## config.mk

```make
export PLATFORM = ihp-sg13g2
export DESIGN_NAME = fft16_frame_scheduler
export DESIGN_NICKNAME = d
export VERILOG_FILES = /design/src/rtl/fft16_frame_scheduler.sv
export SDC_FILE = /design/constraint.sdc
export NUM_CORES = 1
export LEC_CHECK = 0
export ABC_AREA = 0
export BUFFER_PORTS_ARGS = -buffer_cell sg13g2_buf_2
export CAP_MARGIN = 20
export CORE_ASPECT_RATIO = 0.5
export CORE_MARGIN = 20
export CORE_UTILIZATION = 31
export DETAILED_ROUTE_END_ITERATION = 16
export GPL_ROUTABILITY_DRIVEN = 0
export SLEW_MARGIN = 0
export SYNTH_ARGS = -nofsm -noshare
export SYNTH_HDL_FRONTEND = slang
export SYNTH_SLANG_ARGS = --single-unit
export TNS_END_PERCENT = 100
```

## constraint.sdc

```tcl
create_clock -name sys_clk_i -period 2.5 [get_ports sys_clk_i]
set_input_delay 0.75 -clock sys_clk_i [delete_from_list [all_inputs] [get_ports sys_clk_i]]
set_output_delay 0.75 -clock sys_clk_i [all_outputs]
set_load 0.02 [all_outputs]
```

## src/rtl/fft16_frame_scheduler.sv

```systemverilog
// Time-shares one 16-point FFT core among N_CH frame sources: round-robin grant,
// a contiguous 16-sample feed burst, then tagged collection of the core's 16 bins.
module fft16_frame_scheduler #(
  parameter int N_CH       = 2,
  parameter int DATA_WIDTH = 8,
  parameter int OUT_WIDTH  = 18,
  parameter int N_POINT    = 16,
  parameter int GAP_CYCLES = 2,
  parameter int TIMEOUT    = 64,
  localparam int CH_W      = (N_CH > 1) ? $clog2(N_CH) : 1
) (
  input  logic                         sys_clk_i,
  input  logic                         rst_i,
  input  logic [N_CH-1:0]              req_i,
  output logic [N_CH-1:0]              gnt_o,
  input  logic [N_CH*DATA_WIDTH-1:0]   ch_real_i,
  input  logic [N_CH*DATA_WIDTH-1:0]   ch_imag_i,
  output logic                         core_valid_o,
  output logic [DATA_WIDTH-1:0]        core_real_o,
  output logic [DATA_WIDTH-1:0]        core_imag_o,
  input  logic                         core_valid_i,
  input  logic [OUT_WIDTH-1:0]         core_real_i,
  input  logic [OUT_WIDTH-1:0]         core_imag_i,
  output logic                         m_valid_o,
  output logic [OUT_WIDTH-1:0]         m_real_o,
  output logic [OUT_WIDTH-1:0]         m_imag_o,
  output logic [CH_W-1:0]              m_ch_o,
  output logic [3:0]                   m_index_o,
  output logic                         m_last_o,
  output logic                         busy_o,
  output logic                         err_timeout_o,
  output logic [1:0]                   dbg_state_o
);

  // Valid-only streams, no backpressure: core_valid_o and m_valid_o qualify
  // their data for exactly the cycles they are high; the source and the core
  // must accept/deliver every qualified beat without stalls.
  typedef enum logic [1:0] {S_IDLE, S_FEED, S_WAIT, S_GAP} state_t;

  localparam int              TO_W     = $clog2(TIMEOUT + 1);
  localparam int              GAP_W    = $clog2(GAP_CYCLES + 1);
  localparam logic [3:0]      LAST_IDX = 4'(N_POINT - 1);
  localparam logic [CH_W-1:0] LAST_CH  = CH_W'(N_CH - 1);
  localparam logic [CH_W:0]   NCH_W    = (CH_W + 1)'(N_CH);
  localparam logic [TO_W-1:0] TO_LAST  = TO_W'(TIMEOUT - 1);
  localparam logic [GAP_W-1:0] GAP_LAST = GAP_W'(GAP_CYCLES - 1);

  state_t           state_q;
  logic [CH_W-1:0]  sel_q, rr_ptr_q;
  logic [3:0]       feed_cnt_q, out_cnt_q;
  logic [TO_W-1:0]  wait_cnt_q;
  logic [GAP_W-1:0] gap_cnt_q;

  logic [N_CH-1:0]       req_rot;
  logic [CH_W:0]         pick_sum;
  logic [CH_W-1:0]       pick;
  logic [DATA_WIDTH-1:0] smp_re, smp_im;

  // Rotate so bit 0 is the rr pointer; the lowest set bit is the winner.
  assign req_rot = N_CH'({req_i, req_i} >> rr_ptr_q);

  always_comb begin
    pick_sum = '0;
    for (int i = N_CH - 1; i >= 0; i--) begin
      if (req_rot[i]) pick_sum = (CH_W + 1)'(i);
    end
    pick_sum = pick_sum + {1'b0, rr_ptr_q};
    if (pick_sum >= NCH_W) pick_sum = pick_sum - NCH_W;
  end

  assign pick = pick_sum[CH_W-1:0];

  always_comb begin
    smp_re = '0;
    smp_im = '0;
    for (int k = 0; k < N_CH; k++) begin
      if (sel_q == CH_W'(k)) begin
        smp_re = ch_real_i[k*DATA_WIDTH +: DATA_WIDTH];
        smp_im = ch_imag_i[k*DATA_WIDTH +: DATA_WIDTH];
      end
    end
  end

  assign busy_o      = (state_q != S_IDLE);
  assign dbg_state_o = state_q;

  always_ff @(posedge sys_clk_i or posedge rst_i) begin
    if (rst_i) begin
      state_q       <= S_IDLE;
      sel_q         <= '0;
      rr_ptr_q      <= '0;
      feed_cnt_q    <= '0;
      out_cnt_q     <= '0;
      wait_cnt_q    <= '0;
      gap_cnt_q     <= '0;
      gnt_o         <= '0;
      core_valid_o  <= 1'b0;
      core_real_o   <= '0;
      core_imag_o   <= '0;
      m_valid_o     <= 1'b0;
      m_real_o      <= '0;
      m_imag_o      <= '0;
      m_ch_o        <= '0;
      m_index_o     <= '0;
      m_last_o      <= 1'b0;
      err_timeout_o <= 1'b0;
    end else begin
      gnt_o         <= '0;
      core_valid_o  <= 1'b0;
      m_valid_o     <= 1'b0;
      m_last_o      <= 1'b0;
      err_timeout_o <= 1'b0;
      case (state_q)
        S_IDLE: begin
          if (|req_i) begin
            gnt_o      <= N_CH'(1) << pick;
            sel_q      <= pick;
            rr_ptr_q   <= (pick == LAST_CH) ? '0 : pick + 1'b1;
            feed_cnt_q <= '0;
            state_q    <= S_FEED;
          end
        end
        S_FEED: begin
          // The grant cycle itself carries no sample; sample 0 arrives the cycle after.
          if (!(|gnt_o)) begin
            core_valid_o <= 1'b1;
            core_real_o  <= smp_re;
            core_imag_o  <= smp_im;
            feed_cnt_q   <= feed_cnt_q + 1'b1;
            if (feed_cnt_q == LAST_IDX) begin
              out_cnt_q  <= '0;
              wait_cnt_q <= '0;
              state_q    <= S_WAIT;
            end
          end
        end
        S_WAIT: begin
          if (core_valid_i) begin
            m_valid_o <= 1'b1;
            m_real_o  <= core_real_i;
            m_imag_o  <= core_imag_i;
            m_ch_o    <= sel_q;
            m_index_o <= out_cnt_q;
            m_last_o  <= (out_cnt_q == LAST_IDX);
            out_cnt_q <= out_cnt_q + 1'b1;
            if (out_cnt_q == LAST_IDX) begin
              gap_cnt_q <= '0;
              state_q   <= S_GAP;
            end
          end else if (out_cnt_q == '0) begin
            // Only the wait for the first bin is timed; gaps mid-burst are legal.
            if (wait_cnt_q == TO_LAST) begin
              err_timeout_o <= 1'b1;
              gap_cnt_q     <= '0;
              state_q       <= S_GAP;
            end else begin
              wait_cnt_q <= wait_cnt_q + 1'b1;
            end
          end
        end
        S_GAP: begin
          if (gap_cnt_q == GAP_LAST) state_q <= S_IDLE;
          else gap_cnt_q <= gap_cnt_q + 1'b1;
        end
        default: state_q <= S_IDLE;
      endcase
    end
  end

endmodule

```

==> results of run 1 <==
==> metal layers <==
layer   up-vias  wire (um)
Metal1     1603          -
Metal2     1284       9000
Metal3       21       5230
Metal4        0        180
Metal5        -          0
==> cells in the mapped netlist (3+ instances only) <==
master and count:
or3_1 3, mux2_1 37, nor2_1 7, buf_2 10, nand4_1 3, a22oi_1 4
nor2b_1 21, a21oi_1 22, nor4_1 3, buf_4 4, nand3_1 22, o21ai_1 34
and3_1 4, dfrbpq_1 84, buf_1 4, inv_1 13, and2_1 9, a21o_1 5
nand2b_1 5, nor3_1 4, nand2_1 27
==> area by class of cell <==
class | instances | share of cell area
flip-flops and latches | 84 | 0.460
repair buffers | 176 | 0.171
clock buffers | 17 | 0.0838
clock inverters | 12 | 0.00731
multi-input cells | 222 | 0.269
inverters | 13 | 0.00792
==> power by group through the flow <==
stage | combinational, mW | sequential, mW | clock (mW)
2_1_floorplan | 0.515 | 2.70 | 0
6_report | 1.04 | 2.56 | 1.41
5_1_grt | 1.16 | 2.59 | 1.49
3_3_place_gp | 1.04 | 2.57 | 0
4_1_cts | 1.06 | 2.56 | 1.44
3_5_place_dp | 1.06 | 2.57 | 0
==> state kept, by name, summed over array words and instances, names as in the netlist <==
signal         cells
core_imag_o        8
core_real_o        8
core_valid_o       1
dbg_state_o        2
err_timeout_o      1
feed_cnt_q         4
gap_cnt_q          2
gnt_o              2
m_ch_o             1
m_imag_o          18
m_index_o          4
m_last_o           1
m_real_o          18
m_valid_o          1
out_cnt_q          4
rr_ptr_q           1
sel_q              1
wait_cnt_q         7
==> worst max path at each step <==
stage                                       endpoint  depth (start not counted)                        from
after floorplan           core_imag_o[0]$_DFFE_PP0P_                          1                       rst_i
after global placement      m_imag_o[16]$_DFFE_PP0P_                          5                core_valid_i
after detailed placement     m_real_o[5]$_DFFE_PP0P_                          5                core_valid_i
after CTS                                     busy_o                          4  dbg_state_o[0]$_DFFE_PP0P_
after global routing                          busy_o                          4  dbg_state_o[1]$_DFFE_PP0P_
final                                         busy_o                          4  dbg_state_o[0]$_DFFE_PP0P_
==> stage by stage <==
step	hold WS, ps	worst slack, ps	area, um2	util	power (mW)
final	272	760	8940	0.436	5.01
after global routing	295	696	8940	0.436	5.24
after detailed placement	270	661	8120	0.396	3.63
after floorplan	246	87.5	6790	-	3.21
after global placement	257	690	8120	0.396	3.61
after CTS	279	746	8940	0.436	5.07
==> logic make-up (layout without fill, tap and decap cells) <==
logic type / Yosys count / after routing
mux: 38 / 38
flops: 84 / 84
compound gates: 65 / 65
buf+inv: 32 / 218
simple gates: 117 / 117
xor+xnor: 2 / 2
==> critical path: cells and delay by family, from the launching register on <==
family,cells,cell delay [ps]
buffers and inverters,3,300
flip-flops,1,240
AND/OR/NAND/NOR,1,170
==> summary.txt, run 1 <==
Power
  – Int Power: 3.80 mW
  – PD cells: 560 nW/um2
  – Leakage: 789 nW
  – Switching part of the total: 0.241
  – Peak VDD IR: 4.61 mV
  – Switch Pwr: 1.21 mW
  – Comb pwr share: 0.208
  – Clock share of power: 0.281
  – Power share of the sequential group: 0.510

Detailed routing
  – DR vias/cell: 5.55
  – Vias: 2908
  – DRT antenna net count: 0
  – Avg WL per Cell: around 27 um
  – DRT Wirelength: 14400 um
  – First-iteration detailed-routing DRC count: 79
  – Pre-Repair DR Iteration Count: 4
  – Residual DRC: 0

Synthesis
  – Cell Area, Synth: 6790 um2
  – Primary FF master, synth: dfrbpq_1
  – Simple-Gate Fraction of Synth Area: 0.158
  – Mean Syn Cell Area: between 20 and 25 um2
  – Syn nets: 411
  – Synth Register Bits: 84
  – Warnings, synthesis: 1
  – Mux contribution to synthesized area: 0.102
  – Synth Instances: 338
  – Post-synthesis sequential area ratio: 0.606
  – Xor/xnor cell area share of the yosys netlist: 0.00427
  – Top cell type's share of synthesized area: 0.606
  – Distinct cells, synth: 30
  – Compound-cell area share of the yosys netlist: 0.0905
  – Synth top area cells: dfrbpq_1 (61%), mux2_1 (9.9%), o21ai_1 (4.5%), a21oi_1 (2.9%), nand3_1 (2.9%)
  – Synth area leader: dfrbpq_1
  – Largest family of logic cells by synthesized area: simple AND/OR/NAND/NOR gates

Worst setup path
  – Critical Path RT: approximately 1800 ps
  – CP max stage delay: 240 ps
  – Worst EP arrival: 990 ps
  – Critical-path cell list: buf_1 -> nor2_1 -> inv_1 -> buf_2
  – CP max FO: 8
  – Critical-path top delay cell: dfrbpq_1
  – Startpoint types: flop
  – Worst setup EP type: primary output
  – R2r endpoint: core_real_o[2]$_DFFE_PP0P_
  – Worst r2r src: dbg_state_o[0]$_DFFE_PP0P_
  – Reg-to-reg slack, setup: 1100 ps
  – Crit Path Class: reg2out
  – R2r worst-path depth: 6

CTS
  – Worst-path clk slew: roughly 30 ps
  – Clock sink count: between 80 and 90
  – Setup bufs post-CTS: 0
  – # H-tree levels: 4
  – Post_cts resized: 0
  – Clock Latency Late Sink: 300 ps
  – Cts bufs inserted: 17
  – Longest Clk Path Bufs: 2
  – CTS tree: done
  – Hold buffers post-CTS: 0
  – Root Buffer: buf_8

Global route
  – GR Layer Usage Metal3: 0.0750
  – Routing usage on Metal4: 0
  – Pin count of the biggest net entering global routing: 17
  – Metal2 GRT Util: 0.149
  – Top Usage Layer GRT: Metal2
  – GR Overflow Total: 0
  – GRT Total Usage: 0.0539
  – First-pass GRT wire length: 22000 um
  – Vias in the first global route: 3116
  – Initial antenna violation count: 0

Finish
  – Share of cells above drive strength 1: 0.303
  – FF+latch area: 4120 um2
  – Layout Cells excl Fill: 524
  – Fin nets: 587
  – Fillers: 1215
  – P&R area growth vs syn: 31.5%
  – Commonest non-fill, non-tap cell in the layout: buf_2
  – Multi-input logic area: 2410 um2
  – # diodes: 0
  – Commonest non-fill, non-tap cells in the layout: buf_2 (139), dfrbpq_1 (84), mux2_1 (37), buf_1 (37), o21ai_1 (34)

Floorplanning
  – Die ar.: 36100 um2
  – Die X: 249 um
  – Starting Density: 0.331
  – Top Ports: 139
  – Tapcell Cnt: 0
  – Core Area: 20500 um2
  – Std-Cell Rows: 26
  – Die height: 145 um

STA
  – Clock Skews: 11.3 ps
  – Max-fanout violation count: 1
  – Final Hold Fails: 0
  – Post-route minimum period: 1740 ps
  – Max transition margin: 0.875
  – TNS Setup: 0 ps
  – Period Utilization, post-route: 0.696
  – Fmax: 575 MHz
  – Worst-Margin Slew: about 310 ps
  – Count of final setup violators: 0
  – Final Max Tran Viols: 0
  – RSZ-0062 raised after global routing: false

Hold path
  – HP Class: reg2reg
  – Hold Path Depth: 2
  – WHS Endpoint: gap_cnt_q[1]$_DFFE_PP0P_
  – Min-delay src: gap_cnt_q[1]$_DFFE_PP0P_

Placed design
  – Dpl cells: ~500
  – HPWL after DPL: approximately 12000 um
  – Port bufs: 138

Status
  – Status: finished, violations left
  – Violated checks: fanout limit

Flow run
  – Max-cap viol count: 0
Note: power is estimated with default switching activity, not from simulation.
==> run 2, diff against run 1 <==
Clock period 2.5 ns to 1.5 ns, I/O delays scaled along.
==> run 2 against run 1 <==
  * The run still ends with fanout limit unresolved
  * Wire length grew 1.2%
  * Sequential power grew 67%
  * Clock power grew 67%
  * Die area is the same
  * Sequential cell count is the same
  * First-iteration DRC count grew 70%
  * Largest cell class unchanged
==> summary.txt, run 2 (same netlist as run 1, synthesis figures left out) <==
Power
  – PnR Total Power: 8.37 mW
  – Peak VDD IR: 7.32 mV
  – Leakage: 784 nW
  – PD cells: 930 nW/um2

Floorplanning
  – Die X: 249 um
  – Die height: approximately 140 um
  – Std-Cell Rows: 26
  – Tapcell Cnt: 0
  – Starting Density: 0.331
  – Core Area: 20500 um2
  – Die ar.: 36100 um2
  – Top Ports: around 140

Worst setup path
  – Crit Path Class: reg2out
  – CP top delay family: buffers and inverters
  – Worst EP arrival: 950 ps
  – CP max stage delay: 230 ps
  – Worst setup EP type: primary output
  – Buf+Inv Stages, Crit Path: 3
  – Critical-path cell list: buf_1 -> nor2_2 -> inv_1 -> buf_2
  – Startpoint types: flop
  – Critical-path top delay cell: dfrbpq_1
  – CP max FO: 7
  – Critical Path RT: between 1000 and 1500 ps

Detailed routing
  – Residual DRC: 0
  – DRT Wirelength: between 10000 and 15000 um
  – Vias: 2992
  – Metal2 WL: ~9000 um
  – Pre-Repair DR Iteration Count: 4
  – Metal3 routed WL: 5250 um
  – DR vias/cell: 5.67
  – First-iteration detailed-routing DRC count: 134
  – Metal4 wire length: about 120 um
  – Avg WL per Cell: between 20 and 30 um
  – DRT antenna net count: 0

Status
  – Status: finished, violations left
  – Violated checks: fanout limit

Global route
  – GRT Total Usage: 0.0552
  – Pin count of the biggest net entering global routing: 17
  – GR Overflow Total: 0
  – First-pass GRT wire length: 22700 um
  – Vias in the first global route: 3237
  – Initial antenna violation count: 0

CTS
  – Worst-path clk slew: approximately 30 ps
  – Root Buffer: buf_8
  – # H-tree levels: 4
  – Cts bufs inserted: 17
  – Hold buffers post-CTS: 0
  – Clock Latency Late Sink: 290 ps
  – Clock sink count: 84
  – CTS tree: done
  – Longest Clk Path Bufs: 2
  – Setup bufs post-CTS: 0

Finish
  – Share of cells above drive strength 1: 0.314
  – Commonest non-fill, non-tap cell in the layout: buf_2
  – Fillers: 1226
  – Commonest non-fill, non-tap cells in the layout: buf_2 (142), dfrbpq_1 (84), mux2_1 (37), buf_1 (36), o21ai_1 (34)
  – P&R area growth vs syn: 32.5%
  – Fin nets: ~590
  – Design area: 9000 um2
  – Top flop regs: m_imag_o x18, m_real_o x18
  – # diodes: 0

STA
  – Period Utilization, post-route: 0.932
  – RSZ-0062 raised after global routing: false
  – Max transition margin: 0.874
  – Max-fanout violation count: 1
  – Setup ws final: between 100 and 150 ps
  – Final Max Tran Viols: 0
  – TNS Setup: 0 ps
  – Post-route minimum period: 1400 ps
  – Fmax: 716 MHz
  – Fin Hold WS: roughly 270 ps
  – Clock Skews: between 6 and 7 ps
  – Count of final setup violators: 0
  – Worst-Margin Slew: 316 ps
  – Final Hold Fails: 0

Placed design
  – Port bufs: around 140
  – Pre-CTS WS: 196 ps
  – HPWL after DPL: ~12000 um
  – Placed Area: just over 8000 um2

Flow run
  – Max-cap viol count: 0

Hold path
  – HP Class: reg2reg
[run 2: changes by cell type in the layout (fill, tap and decap cells not counted)]
cell    before  now
buf_8        1    2
inv_1       25   24
nor2_2       0    1
buf_2      139  142
buf_1       37   36
nor2_1       7    6
buf_4        0    1
inv_2        0    1
[run 2: metrics by stage]
stage	utilization	instances
floorplan	-	338
CTS	0.438	528
global route	0.439	528
finish	0.439	528
global placement	0.399	499
detailed placement	0.399	499
[run 2: repair_timing]
action / 4_1_cts / 5_1_grt
resized for setup: 0 / 1
endpoints found under the hold margin: 0 / 0
endpoints found under the setup margin: 0 / 1
[run 2: worst register-to-register path: cells and delay by family, from the launching register on]
family                 cells  stage delay [ps]
AOI/OAI and AO/OA          1              110
buffers and inverters      2              320
DFF                        1              230
and+or+nand+nor            2              410
[run 2: final cells by class]
cell class | instances | area, um2 | share of cell area
Multi-Input combinational cell | 222 | 2410 | 0.268
Inverter | 13 | 72.6 | 0.00806
Sequential cell | 84 | 4120 | 0.457
Timing Repair Buffer | 180 | 1590 | 0.176
Clock buffer | 17 | 749 | 0.0832
Clock inverter | 12 | 65.3 | 0.00726
[run 2: power by group]
part	switching, mW	internal (mW)
clock	0.739	1.62
combinational	0.993	0.749
sequential	0.292	3.98
[run 2: final timing paths]
kind                                       startpoint                         end  slack [ps]  depth (start not counted)
max reg2reg                dbg_state_o[1]$_DFFE_PP0P_  core_real_o[4]$_DFFE_PP0P_         290                          5
min in group asynchronous                       rst_i  dbg_state_o[0]$_DFFE_PP0P_         470                          3
max in group asynchronous                       rst_i    m_imag_o[16]$_DFFE_PP0P_         680                          4
min reg2reg                  gap_cnt_q[1]$_DFFE_PP0P_    gap_cnt_q[1]$_DFFE_PP0P_         270                          2
min                          gap_cnt_q[1]$_DFFE_PP0P_    gap_cnt_q[1]$_DFFE_PP0P_         270                          2
max                        dbg_state_o[0]$_DFFE_PP0P_                      busy_o         100                          4
[run 2: per-layer routing]
layer / track usage / up-vias / share of wire
Metal4: 0 / 0 / 0.0082
Metal5: 0 / - / 0
Metal1: - / 1619 / -
Metal2: 0.154 / 1348 / 0.63
Metal3: 0.0752 / 25 / 0.36
